<file path="config.mk">
export PLATFORM = ihp-sg13g2
export DESIGN_NAME = display_rx
export DESIGN_NICKNAME = d
export VERILOG_FILES = /design/src/rtl/display_rx_pkg.sv /design/src/rtl/display_rx_seg7_decode.sv /design/src/rtl/display_rx.sv
export SDC_FILE = /design/constraint.sdc
export NUM_CORES = 1
export LEC_CHECK = 0
export BUFFER_PORTS_ARGS = -buffer_cell sg13g2_buf_2
export CAP_MARGIN = 25
export CORE_ASPECT_RATIO = 1.75
export CORE_MARGIN = 24
export CORE_UTILIZATION = 45
export DETAILED_ROUTE_END_ITERATION = 10
export HOLD_SLACK_MARGIN = 0.02
export PLACE_DENSITY_LB_ADDON = 0.08
export SLEW_MARGIN = 10
export SYNTH_ARGS = -nofsm -noshare
export SYNTH_HDL_FRONTEND = slang
export SYNTH_HIERARCHICAL = 1
export SYNTH_SLANG_ARGS = --single-unit
</file>
<file path="constraint.sdc">
create_clock -name clk -period 3.05 [get_ports clk]
set_input_delay 0.305 -clock clk [delete_from_list [all_inputs] [get_ports clk]]
set_output_delay 0.305 -clock clk [all_outputs]
set_load 0.02 [all_outputs]
</file>
<file path="src/rtl/display_rx_pkg.sv">
// display_rx_pkg
//   Shared types and constants for the display_rx receiver:
//   - rx_state_t    : receive FSM states (IDLE, SHIFT, STOP, DRAIN)
//   - FRAME_BITS_DEF: default serial frame length in bits
//   - SEG_TABLE     : active-low {g,f,e,d,c,b,a} patterns for BCD 0-9
//   - SEG_BLANK     : all segments off
package display_rx_pkg;

   typedef enum logic [1:0] {
      IDLE,
      SHIFT,
      STOP,
      DRAIN
   } rx_state_t;

   localparam int unsigned FRAME_BITS_DEF = 16;

   localparam logic [6:0] SEG_BLANK = 7'h7F;

   // Entry i is the pattern for digit i.
   localparam logic [9:0][6:0] SEG_TABLE = {
      7'h10,   // 9
      7'h00,   // 8
      7'h78,   // 7
      7'h02,   // 6
      7'h12,   // 5
      7'h19,   // 4
      7'h30,   // 3
      7'h24,   // 2
      7'h79,   // 1
      7'h40    // 0
   };

endpackage

</file>
<file path="src/rtl/display_rx_seg7_decode.sv">
// seg7_decode
//   Combinational BCD to 7-segment decoder.
//   Ports:
//     nibble : 4-bit BCD digit
//     seg_n  : segments {g,f,e,d,c,b,a}, active-low; 10-15 decode to blank
module seg7_decode
   import display_rx_pkg::*;
(
   input  logic [3:0] nibble,
   output logic [6:0] seg_n
);

   always_comb begin
      seg_n = SEG_BLANK;
      if (nibble < 4'd10) begin
         seg_n = SEG_TABLE[nibble];
      end
   end

endmodule

</file>
<file path="src/rtl/display_rx.sv">
// display_rx
//   Receiving end of the serial display link. Deserializes a BCD frame sent
//   MSB first while ser_frame is high, checks its length, holds the last good
//   frame on bcd_out and scans it onto a multiplexed 7-segment display.
//   Ports:
//     clk         : link data clock, rising edge
//     rst         : synchronous reset, active-low
//     ser_data    : serial data bit, valid while ser_frame is high
//     ser_frame   : frame enable from the transmitter
//     bcd_out     : last accepted frame, digit 3 in the top nibble
//     frame_valid : one-cycle pulse coincident with a bcd_out update
//     frame_err   : one-cycle pulse on a rejected frame
//     seg         : segments {g,f,e,d,c,b,a}, active-low
//     an          : digit anodes, one-hot active-low
//   Build option:
//     DISPLAY_RX_BCD_CHECK_EN : reject frames containing a nibble above 9
module display_rx
   import display_rx_pkg::*;
#(
   parameter int unsigned FRAME_BITS  = FRAME_BITS_DEF,
   parameter int unsigned DIGITS      = 4,
   parameter int unsigned REFRESH_DIV = 64
)(
   input  logic                  clk,
   input  logic                  rst,
   input  logic                  ser_data,
   input  logic                  ser_frame,
   output logic [FRAME_BITS-1:0] bcd_out,
   output logic                  frame_valid,
   output logic                  frame_err,
   output logic [6:0]            seg,
   output logic [DIGITS-1:0]     an
);

   localparam int unsigned CNT_W = $clog2(FRAME_BITS + 1);
   localparam int unsigned REF_W = $clog2(REFRESH_DIV);
   localparam int unsigned DIG_W = (DIGITS > 1) ? $clog2(DIGITS) : 1;

   rx_state_t             state;
   logic [FRAME_BITS-1:0] sreg;
   logic [CNT_W-1:0]      cnt;
   logic                  commit_pend;

   logic [REF_W-1:0]      ref_cnt;
   logic [DIG_W-1:0]      digit_idx;
   logic [3:0]            nibble;
   logic [6:0]            seg_dec;

`ifdef DISPLAY_RX_BCD_CHECK_EN
   logic bcd_bad;

   always_comb begin
      bcd_bad = 1'b0;
      for (int unsigned i = 0; i < DIGITS; i++) begin
         if (sreg[4*i +: 4] > 4'd9) begin
            bcd_bad = 1'b1;
         end
      end
   end
`endif

   // Receive FSM. Acceptance is decided in STOP and staged through
   // commit_pend so bcd_out/frame_valid land two edges after the last bit.
   // A frame starting right after STOP overwrites sreg on the same edge the
   // staged value is copied out, which is safe with non-blocking updates.
   always_ff @(posedge clk) begin
      if (!rst) begin
         state       <= IDLE;
         sreg        <= '0;
         cnt         <= '0;
         commit_pend <= 1'b0;
         bcd_out     <= '0;
         frame_valid <= 1'b0;
         frame_err   <= 1'b0;
      end else begin
         frame_valid <= 1'b0;
         frame_err   <= 1'b0;
         commit_pend <= 1'b0;

         if (commit_pend) begin
            bcd_out     <= sreg;
            frame_valid <= 1'b1;
         end

         case (state)
            IDLE: begin
               if (ser_frame) begin
                  sreg  <= FRAME_BITS'(ser_data);
                  cnt   <= CNT_W'(1);
                  state <= SHIFT;
               end
            end

            SHIFT: begin
               if (ser_frame) begin
                  sreg <= {sreg[FRAME_BITS-2:0], ser_data};
                  cnt  <= cnt + CNT_W'(1);
                  if (cnt == CNT_W'(FRAME_BITS - 1)) begin
                     state <= STOP;
                  end
               end else begin
                  frame_err <= 1'b1;
                  state     <= IDLE;
               end
            end

            STOP: begin
               if (ser_frame) begin
                  frame_err <= 1'b1;
                  state     <= DRAIN;
               end else begin
`ifdef DISPLAY_RX_BCD_CHECK_EN
                  if (bcd_bad) begin
                     frame_err <= 1'b1;
                  end else begin
                     commit_pend <= 1'b1;
                  end
`else
                  commit_pend <= 1'b1;
`endif
                  state <= IDLE;
               end
            end

            DRAIN: begin
               if (!ser_frame) begin
                  state <= IDLE;
               end
            end

            default: state <= IDLE;
         endcase
      end
   end

   // Display scan. seg and an are registered together from the same digit
   // index, so exactly one anode is ever low.
   always_comb begin
      nibble = bcd_out[{digit_idx, 2'b00} +: 4];
   end

   seg7_decode u_seg7_decode (
      .nibble (nibble),
      .seg_n  (seg_dec)
   );

   always_ff @(posedge clk) begin
      if (!rst) begin
         ref_cnt   <= '0;
         digit_idx <= '0;
         seg       <= SEG_BLANK;
         an        <= '1;
      end else begin
         seg <= seg_dec;
         an  <= ~(DIGITS'(1) << digit_idx);
         if (ref_cnt == REF_W'(REFRESH_DIV - 1)) begin
            ref_cnt <= '0;
            if (digit_idx == DIG_W'(DIGITS - 1)) begin
               digit_idx <= '0;
            end else begin
               digit_idx <= digit_idx + DIG_W'(1);
            end
         end else begin
            ref_cnt <= ref_cnt + REF_W'(1);
         end
      end
   end

endmodule

</file>
[After elaboration in Yosys (flattened, before gate mapping)]
Memories as Yosys holds them, arrays and structs flattened. A register that Yosys moved wholly into a read port is not among the register bits.
Cells that the tools add are included.
Storage, ports and cells
  bits in registers: 54
  ROM bits: 112
  input bits: 4
  output and inout bits: 29
  memories: 1
Cells by class
  $add $sub $neg: 3
  $lt $le $gt $ge: 1
  eq/ne operators: 10
  shifts and indexed selects: 2
  mux-type cells: 17
  bitwise logic cells: 2
  reductions and logical operators: 8
Memories
  (name not given): depth 16, bits a word 7, rd ports 1, clocked after memory_dff 1, write ports 0, line display_rx_seg7_decode.sv:16  | seg_n = SEG_TABLE[nibble];
Operators by type and width (number)
  $mux W16: 2
  $pmux W16 S2: 1
  $shiftx A16 B5 Y4: 1
  $mux W2: 6
  $mux W5: 2
  $pmux W5 S2: 1
  $pmux W2 S4: 1
  $add A6 B1 Y6 const B: 1
  $eq A2 B2 Y1 const B: 3
  $eq A6 B6 Y1 const B: 1
  $ne A2 B2 Y1 const B: 3
  $reduce_and A3 Y1: 2
  $add A5 B1 Y5 const B: 1
  $eq A5 B4 Y1 const B: 1
  $lt A4 B4 Y1 const B: 1
  $not A4 Y4: 1
  $reduce_and A2 Y1: 2
  $shl A1 B2 Y4 const A: 1
  $mux W1: 3
  $ne A3 B3 Y1 const B: 1
  $add A2 B1 Y2 const B: 1
  $eq A2 B1 Y1 const B: 1
  $logic_not A2 Y1: 1
  $pmux W1 S2: 1
  other kinds (4): 4

[Longest topological paths before layout]
Gate-level depths: netlist of run 1.
  word-level depth: 4
  mapped depth: 6

[Hierarchy]
The synthesis of run 1 kept the hierarchy.
Modules (own cells, without submodules)
  display_rx: instances 1, cells each 258, area each 4916.9 um^2, seq. area each 2988.3 um^2
  seg7_decode: instances 1, cells each 23, area each 223.2 um^2, seq. area each 0.0 um^2

[Least setup slack after synthesis of run 1]
Ideal clock, no wire load.
  kind: flip-flop to flip-flop
  from: reg digit_idx[0]
  to: reg seg[3]
  setup time: 124 ps
  arrival: 1093 ps
  path slack: 1833 ps
  cell stages (with the launch flop): 7
  path buffers: 1
  clock period less this slack: 1217 ps
  cell sequence: dfrbpq_1 > buf_16 > mux4_1 > nor2_2 > mux2_1 > or3_1 > nand2b_1
On the way
  longest elaborated chain between the ends: 4
Ends and longest elaborated chain
  start, declared: line display_rx.sv:45  | logic [DIG_W-1:0] digit_idx;
  start signal, assigned: line display_rx.sv:161  | digit_idx <= digit_idx + DIG_W'(1);
  $shiftx A16 B5 Y4 *: line display_rx.sv:139  | nibble = bcd_out[{digit_idx, 2'b00} +: 4];
  net nibble[1]: line display_rx.sv:46  | logic [3:0] nibble;
  $lt A4 B4 Y1: line display_rx_seg7_decode.sv:15  | if (nibble < 4'd10) begin
  $reduce_and A2 Y1 (no source line)
  $logic_not A1 Y1 (no source line)
  end, declared: line display_rx.sv:31  | output logic [6:0] seg,
The timed path passes the listed nets; every way through them passes the cells marked *.
A chain may end at the register's enable or synchronous reset.

[Final worst setup path of run 1]
Same ends and word-level chain as after synthesis.

==> impl_metrics.tcl, run 1 <==
set metrics [dict create \
    wl_per_cell_um 21.4 \
    netlist_area_sq_um 5140 \
    grt_pass1_wl_um 13500 \
    place_hpwl_um 6660 \
    ys_ff_latch 61 \
    numPortBuffers 32 \
    postCtsSetupRepairBufs 0 \
    worst_pin_slew_ns 0.203 \
    final_cell_area_sq_um 6230 \
    gp_congestion 0.499 \
    total_power_uw 1750 \
    irDropWorstVdd_mv 6.41 \
    numCtsBuffers 17 \
    p_leak_uw 0.324 \
    ctsResizeCount 0 \
    tritoncts "built" \
    synth_cell_type_count 32 \
    start_util 0.468 \
    grt_usage 0.0516 \
    max_freq_ghz 0.738 \
    diodes 0 \
    die_h_um 189 \
    outcome "finished with violations" \
    io_pins 33 \
    drtIter0Drc 73 \
    worstPathArrival_ns 1.56 \
    end_kind "flop" \
    num_vias 2093 \
    dieWidth_um 129 \
    ant_nets 0 \
    grt_pass1_vias 2099 \
    final-setup-viol-count 0 \
    final_nets 400 \
    design.core.area_sq_um 11000 \
    worstSetupStartpointType "flop" \
    drv_fanout 1 \
    worst-setup-path-type "flop to flop" \
    via_per_inst 5.27 \
    cts_sinks 61 \
    rows 36 \
    drt-total-wl_um 8500 \
    area_growth_pct 21.3 \
    die-area_sq_um 24400 \
    drive_gt1_frac 0.134 \
    dpl_cell_area_sq_um 5830 \
    synthCells 281 \
    post-route-period-util 0.444 \
    hold_buffers 0 \
    cp_slowest_cell "mux4_1" \
    maxSlewHeadroom 0.919 \
    htree_levels 4 \
    rsz0062_at_grt "no" \
    violations "max-fanout violations" \
    clockBufferDepth 2 \
    ys_seq_area_frac 0.581 \
    crit_required_ns 3.26 \
    grt-ovfl-total 0 \
    synth-main-ff-cell "dfrbpq_1" \
    tns_ns 0 \
    drv_slew 0 \
    syn_area_per_cell_sq_um 18.3 \
    critical_path.cell_chain "buf_1 > mux4_1 > mux2_1 > or3_1 > nand2b_1" \
    clock_skew_ns 0.00303 \
    timing.hold.ws_ns 0.149 \
    min_path_type "input pin to flop" \
    fin_crit_ns 1.36 \
    critPathMaxFanout 8 \
    final_hold_viol_count 0 \
    critPathBufInv 1 \
    cpLargestDelayFamily "multiplexers" \
    synth_warnings 4 \
    grt_max_degree 17 \
    clkTransAtPathRegs_ns 0.03 \
    maxCapViolations 0 \
    first_pass_iters 4 \
    max_stage_delay_ns 0.37 \
    drc 0 \
    pwr_density_cell_nw_per_um2 280 \
    antenna_found_initial 0 \
    clk_latency_ns 0.33 \
    nWellTaps 0 \
    cts_root_buf "buf_4" \
]
[cell families (layout without fill, tap and decap cells)]
family,count (synthesis),count (layout),synth area share
buffers and inverters,23,79,0.0445
flip-flops,61,61,0.581
multiplexers,8,8,0.0438
XOR/XNOR,6,6,0.0169
AO/OA/AOI/OAI,43,43,0.0766
AND/OR/NAND/NOR,139,139,0.235
other,1,61,0.00141
[area by class of cell]
| type | instances | area [sq um] |
|---|---|---|
| Clock buffer | 17 | 392 |
| Clock inverter | 3 | 16.3 |
| Fill cell | 604 | 4740 |
| Inverter | 5 | 29.0 |
| Multi-Input combinational cell | 196 | 1920 |
| Sequential cell | 61 | 2990 |
| Tie cell | 61 | 443 |
| Timing Repair Buffer | 54 | 450 |
[worst reg2reg max path: stages (launching register included)]
cell      delay (ns)
dfrbpq_1        0.27
buf_1           0.20
mux4_1          0.37
mux2_1          0.16
or3_1           0.16
nand2b_1        0.08
[sequential cells by signal (all words and copies together) (netlist names)]
name	cells
bcd_out	16
commit_pend	1
digit_idx	2
sreg	16
frame_valid	1
an	4
ref_cnt	6
seg	7
state	2
cnt	5
frame_err	1
[through the flow]
step / util / instances / setup WS, ns
2_1_floorplan: - / 341 / 1.83
3_3_place_gp: 0.531 / 377 / 1.74
3_5_place_dp: 0.531 / 377 / 1.70
4_1_cts: 0.568 / 397 / 1.69
5_1_grt: 0.568 / 397 / 1.62
6_report: 0.568 / 397 / 1.69
[placed cells by master (no fill, tap or decap), types with 2 or more instances in the layout]
master    instances
mux4_1            4
nor2_1           15
nor4_1            2
or4_1             2
a22oi_1           2
nand3_1          23
mux2_1            4
nand2b_1         29
nand4_1           4
buf_1            22
buf_8            16
xnor2_1           4
tiehi            61
nand2_1          41
and3_1            2
and2_1            7
o21ai_1           6
dfrbpq_1         61
a21oi_1          35
inv_1             7
xor2_1            2
nand3b_1          2
nor2b_1           6
buf_2            32
nor3_1            2
[final timing paths]
check	cells after the start	start	slack, ns	endpoint
worst max-delay path	5	digit_idx[0]$_SDFFE_PN0P_	1.69	seg[3]$_SDFF_PN1_
worst min-delay path	3	ser_data	0.15	sreg[0]$_SDFFE_PN0P_
worst max register to register	5	digit_idx[0]$_SDFFE_PN0P_	1.69	seg[3]$_SDFF_PN1_
worst min register to register	2	sreg[15]$_SDFFE_PN0P_	0.30	bcd_out[15]$_SDFFE_PN0P_
[routing by layer]
| layer | track usage | vias to the layer above | wire length, um |
|---|---|---|---|
| Metal3 | 0.0719 | 18 | 3320 |
| Metal4 | 0 | 0 | 66 |
| Metal1 | - | 1176 | - |
| Metal5 | 0 | - | 0 |
| Metal2 | 0.141 | 899 | 5120 |
[cells in the mapped netlist, types with 4 or more instances]
library cell  number  area, sq um
a21oi_1           35          318
nand2b_1          29          263
xnor2_1            4         58.1
mux2_1             4         72.6
nor2_1            15          109
and2_1             7         63.5
mux4_1             4          152
o21ai_1            6         54.4
buf_1             11         79.8
buf_2              4         36.3
inv_1              4         21.8
nand4_1            4         43.5
nor2b_1            6         54.4
nand3_1           23          209
nand2_1           41          298
dfrbpq_1          61         2990
[where the power goes]
group | switching, uW | internal (uW)
Sequential | 5.33 | 1080
Combinational | 32.0 | 11.8
Clock | 217 | 397
(Power assumes the default switching activity.)
==> run 2: changes to the inputs <==
Clock period 3.05 ns to 1.3 ns, I/O delays scaled along.
==> run 2 against run 1 <==
The run still ends with max-fanout violations unresolved. Clock-buffer cell count is the same. Combinational power grew to 2.6 times the previous value. Critical endpoint unchanged. Setup slack lost 1.6 ns. Hold slack gained 0.15 ns. Via count grew 1.6%. Highest routed layer is now Metal5. First-iteration DRC count grew 56%. Cell count grew 2.8%.
==> impl_metrics.tcl, run 2 (synthesized netlist as in run 1, its figures left out) <==
set metrics [dict create \
    antenna_found_initial 0 \
    p_leak_uw 0.318 \
    place_worst_setup_slack_ns 0.110 \
    postCtsSetupRepairBufs 0 \
    numCtsBuffers 17 \
    io_pins 33 \
    regToRegSetupSlack_ns 0.1 \
    tns_ns 0 \
    r2r-start "digit_idx[0]$_SDFFE_PN0P_" \
    drv_fanout 1 \
    layout_common_cells "dfrbpq_1, tiehi, nand2_1, buf_2, a21oi_1" \
    htree_levels 4 \
    clkTransAtPathRegs_ns 0.03 \
    dieWidth_um 129 \
    post-route-period-util 0.925 \
    final_util 0.579 \
    worst_pin_slew_ns 0.336 \
    min_path_type "flop to flop" \
    diodes 0 \
    numPortBuffers 32 \
    worstPathArrival_ns 1.41 \
    irDropWorstVdd_mv 4.40 \
    final_hold_viol_count 0 \
    via_per_inst 5.21 \
    start_util 0.468 \
    fin_crit_ns 1.20 \
    drive_gt1_frac 0.142 \
    drt-total-wl_um 8530 \
    nWellTaps 0 \
    pwr_density_cell_nw_per_um2 648 \
    worst_slack_ns 0.0975 \
    rows 36 \
    cts_root_buf "buf_4" \
    tritoncts "built" \
    final_nets 411 \
    grt-ovfl-total 0 \
    drtIter0Drc 114 \
    maxCapViolations 0 \
    final-setup-viol-count 0 \
    die_h_um 189 \
    violations "max-fanout violations" \
    multiInputGateArea_sq_um 1920 \
    clock_skew_ns 0.00251 \
    fillCellCount 599 \
    clockBufferDepth 2 \
    wl_per_cell_um 20.9 \
    worst-setup-path-type "flop to flop" \
    regArea_sq_um 2990 \
    num_vias 2127 \
    area_growth_pct 23.6 \
    grt_pass1_vias 2143 \
    outcome "finished with violations" \
    total_power_uw 4120 \
    crit_start "digit_idx[0]$_SDFFE_PN0P_" \
    grt_usage 0.0521 \
    die-area_sq_um 24400 \
    max_freq_ghz 0.832 \
    grt_max_degree 17 \
    cts_sinks 61 \
    design.core.area_sq_um 11000 \
    min_from "sreg[15]$_SDFFE_PN0P_" \
    place_hpwl_um 6540 \
    clk_latency_ns 0.33 \
    first_pass_iters 4 \
    drv_slew 0 \
    drc 0 \
    end_kind "flop" \
    rsz0062_at_grt "no" \
    worstSetupStartpointType "flop" \
    crit_required_ns 1.51 \
    maxSlewHeadroom 0.866 \
    reg_top3 "bcd_out (16), sreg (16), seg (7)" \
    grt_pass1_wl_um 13500 \
    critPathMaxFanout 5 \
    ant_nets 0 \
    gp_congestion 0.488 \
]
-- run 2: changes by cell type in the layout (fill, tap and decap cells not counted), sizes merged --
cell         change
dlygate4sd3      +3
buf              +8
-- run 2: cell type report --
class	instances	area share
Timing Repair Buffer	65	0.0899
Clock buffer	17	0.0617
Inverter	5	0.00457
Multi-Input combinational cell	196	0.301
Clock inverter	3	0.00257
Tie cell	61	0.0697
Sequential cell	61	0.470
-- run 2: final timing paths --
kind                           endpoint  cells past startpoint
setup reg to reg      seg[3]$_SDFF_PN1_                      5
setup / recovery      seg[3]$_SDFF_PN1_                      5
hold / removal    sreg[15]$_SDFFE_PN0P_                      2
hold reg to reg   sreg[15]$_SDFFE_PN0P_                      2
-- run 2: repair_timing --
item | 4_1_cts | 5_1_grt
gates resized for setup | 0 | 0
hold endpoints to repair | 5 | 0
hold buffers | 3 | 0
-- run 2: power by group --
part	internal [uW]	switching (uW)
registers	2540	11.8
logic	35.8	77.3
clock network	932	520
total	3510	609
-- run 2: layer usage --
metal,vias to the layer above,wire length (um),GRT usage
Metal5,-,12,0
Metal3,33,3360,0.0739
Metal4,3,249,0.00149
Metal2,890,4910,0.139
Metal1,1201,-,-
-- run 2: through the flow --
step           hold slack (ns)  area (sq um)  std cells
2_1_floorplan            0.190          5580        341
3_3_place_gp             0.292          5900        385
3_5_place_dp             0.295          5900        385
4_1_cts                  0.306          6360        408
5_1_grt                  0.311          6360        408
6_report                 0.301          6360        408
-- run 2: critical path: stages (launching register included) --
cell	delay [ns]
dfrbpq_1	0.29
mux4_1	0.30
nor2_2	0.08
mux2_1	0.18
or3_1	0.15
nand2b_1	0.08
==> run 3: changes to the inputs <==
Settings changed: CORE_UTILIZATION 45 to 40, SETUP_SLACK_MARGIN from default to 0.3.
Clock period 1.3 ns to 1.1 ns, I/O delays scaled along.
==> run 3 against run 2 <==
The flow still finishes with violations (max-fanout violations). Non-clock buffer count is 23 higher. Clock power rose by 120%. Global-route usage increased by 0.061 points. Die area grew 8.5%. Clock skew rose by 0.0034 ns. Hold slack lost 0.24 ns. Fmax grew 12%. Combinational power is 66% higher. Utilization is 0.61 points higher. Via count rose by 8.1%. Critical path depth is the same. Highest routed layer unchanged.
==> impl_metrics.tcl, run 3 (synthesized netlist as in run 1, its figures left out) <==
set metrics [dict create \
    grt_pass1_wl_um 14700 \
    grt.metal3_usage 0.0717 \
    maxCapViolations 0 \
    nWellTaps 0 \
    final_hold_viol_count 0 \
    ant_nets 0 \
    grt_max_degree 17 \
    grt-ovfl-total 0 \
    drtIter0Drc 110 \
    final_common_cell "tiehi" \
    diodes 0 \
    grt_pass1_vias 2205 \
    clkTransAtPathRegs_ns 0.03 \
    drt-total-wl_um 9520 \
    drc 0 \
    fin_cells 443 \
    critPathBufInv 0 \
    crit_required_ns 1.27 \
    place_worst_setup_slack_ns 0.0194 \
    reg_top3 "bcd_out (16), sreg (16), seg (7)" \
    design.core.area_sq_um 12600 \
    metal4_usage 0 \
    gp_congestion 0.516 \
    place_inst 392 \
    dieWidth_um 134 \
    tritoncts "built" \
    rr_worst_depth 5 \
    outcome "finished with violations" \
    first_pass_iters 4 \
    grt_usage 0.0527 \
    clock_skew_ns 0.00591 \
    dpl_cell_area_sq_um 6000 \
    numCtsBuffers 17 \
    p_leak_uw 0.379 \
    layout_common_cells "tiehi, dfrbpq_1, buf_2, buf_1, nand2_1" \
    metal2_usage 0.148 \
    irDropWorstVdd_mv 7.85 \
    drv_fanout 1 \
    min_path_type "input pin to flop" \
    worst-setup-path-type "flop to flop" \
    htree_levels 4 \
    worstSetupStartpointType "flop" \
    critical_path.cell_chain "mux4_1 > nor2_2 > mux2_1 > or3_1 > nand2b_1" \
    drv_slew 0 \
    worst_pin_slew_ns 0.211 \
    wl_per_cell_um 21.5 \
    maxSlewHeadroom 0.916 \
    cp_num_cells 5 \
    max_freq_ghz 0.929 \
    antenna_found_initial 0 \
    critPathMaxFanout 5 \
    cp_slowest_cell "mux4_1" \
    top_usage_layer "Metal2" \
    worstPathArrival_ns 1.24 \
    area_growth_pct 43.4 \
    clockBufferDepth 2 \
    drive_gt1_frac 0.260 \
    final_cell_area_sq_um 7370 \
    min_path_cells 3 \
    via_per_inst 5.19 \
    final_nets 434 \
    violations "max-fanout violations" \
    clk_latency_ns 0.29 \
    pwr_density_cell_nw_per_um2 863 \
    post-route-period-util 0.979 \
    start_util 0.408 \
    die-area_sq_um 26500 \
    io_pins 33 \
    worst_slack_ns 0.0235 \
    num_vias 2300 \
    fin_crit_ns 1.08 \
    rows 39 \
    cts_root_buf "buf_8" \
    place_hpwl_um 6950 \
    tns_ns 0 \
    final-setup-viol-count 0 \
    cpLargestDelayFamily "multiplexers" \
    cts_sinks 61 \
    final_util 0.585 \
    die_h_um 198 \
    max_stage_delay_ns 0.27 \
    rsz0062_at_grt "yes" \
    end_kind "flop" \
    numPortBuffers 32 \
]
[run 3: cell count changes in the layout (fill, tap and decap cells not counted), sizes merged]
cell	delta
buf	+36
dlygate4sd3	-1
[run 3: metal layers]
| metal | vias up | routed length [um] |
|---|---|---|
| Metal5 | - | 12 |
| Metal3 | 45 | 3510 |
| Metal1 | 1257 | - |
| Metal2 | 996 | 5860 |
| Metal4 | 2 | 145 |
[run 3: timing repair]
item,CTS,global route
hold buffers,2,0
endpoints found under the hold margin,2,0
setup buffers,13,4
pin swaps,14,16
gates resized for setup,34,26
endpoints found under the setup margin,36,38
[run 3: area by class of cell]
cell class              instances  area (sq um)
fillers                       668          5220
clock inverters                 3          16.3
multi-input cells             196          2020
clock buffers                  29           836
inverters                       5          30.8
repair buffers                 88          1020
tie cells                      61           443
flip-flops and latches         61          3010
[run 3: report_power, final]
part | switching, uW | total (uW) | internal, uW
combinational | 108 | 188 | 79.9
clock | 848 | 3150 | 2300
sequential | 11.5 | 3020 | 3010
[run 3: through the flow]
stage | hold slack [ns] | total power [uW]
CTS | 0.0538 | 6390
global route | 0.0553 | 6550
finish | 0.0618 | 6360
floorplan | 0.170 | 3130
global placement | 0.282 | 3180
detailed placement | 0.281 | 3180
[run 3: path summary, 6_finish.rpt]
kind                              from                  endpoint  slack [ns]
max          digit_idx[0]$_SDFFE_PN0P_         seg[3]$_SDFF_PN1_        0.02
min                                rst       cnt[2]$_SDFFE_PN0P_        0.06
max reg2reg  digit_idx[0]$_SDFFE_PN0P_         seg[3]$_SDFF_PN1_        0.02
min reg2reg      sreg[15]$_SDFFE_PN0P_  bcd_out[15]$_SDFFE_PN0P_        0.30
[run 3: tightest hold or removal path, cell delays in order]
cell,delay (ns)
buf_2,0.08
inv_2,0.08
a21oi_2,0.04
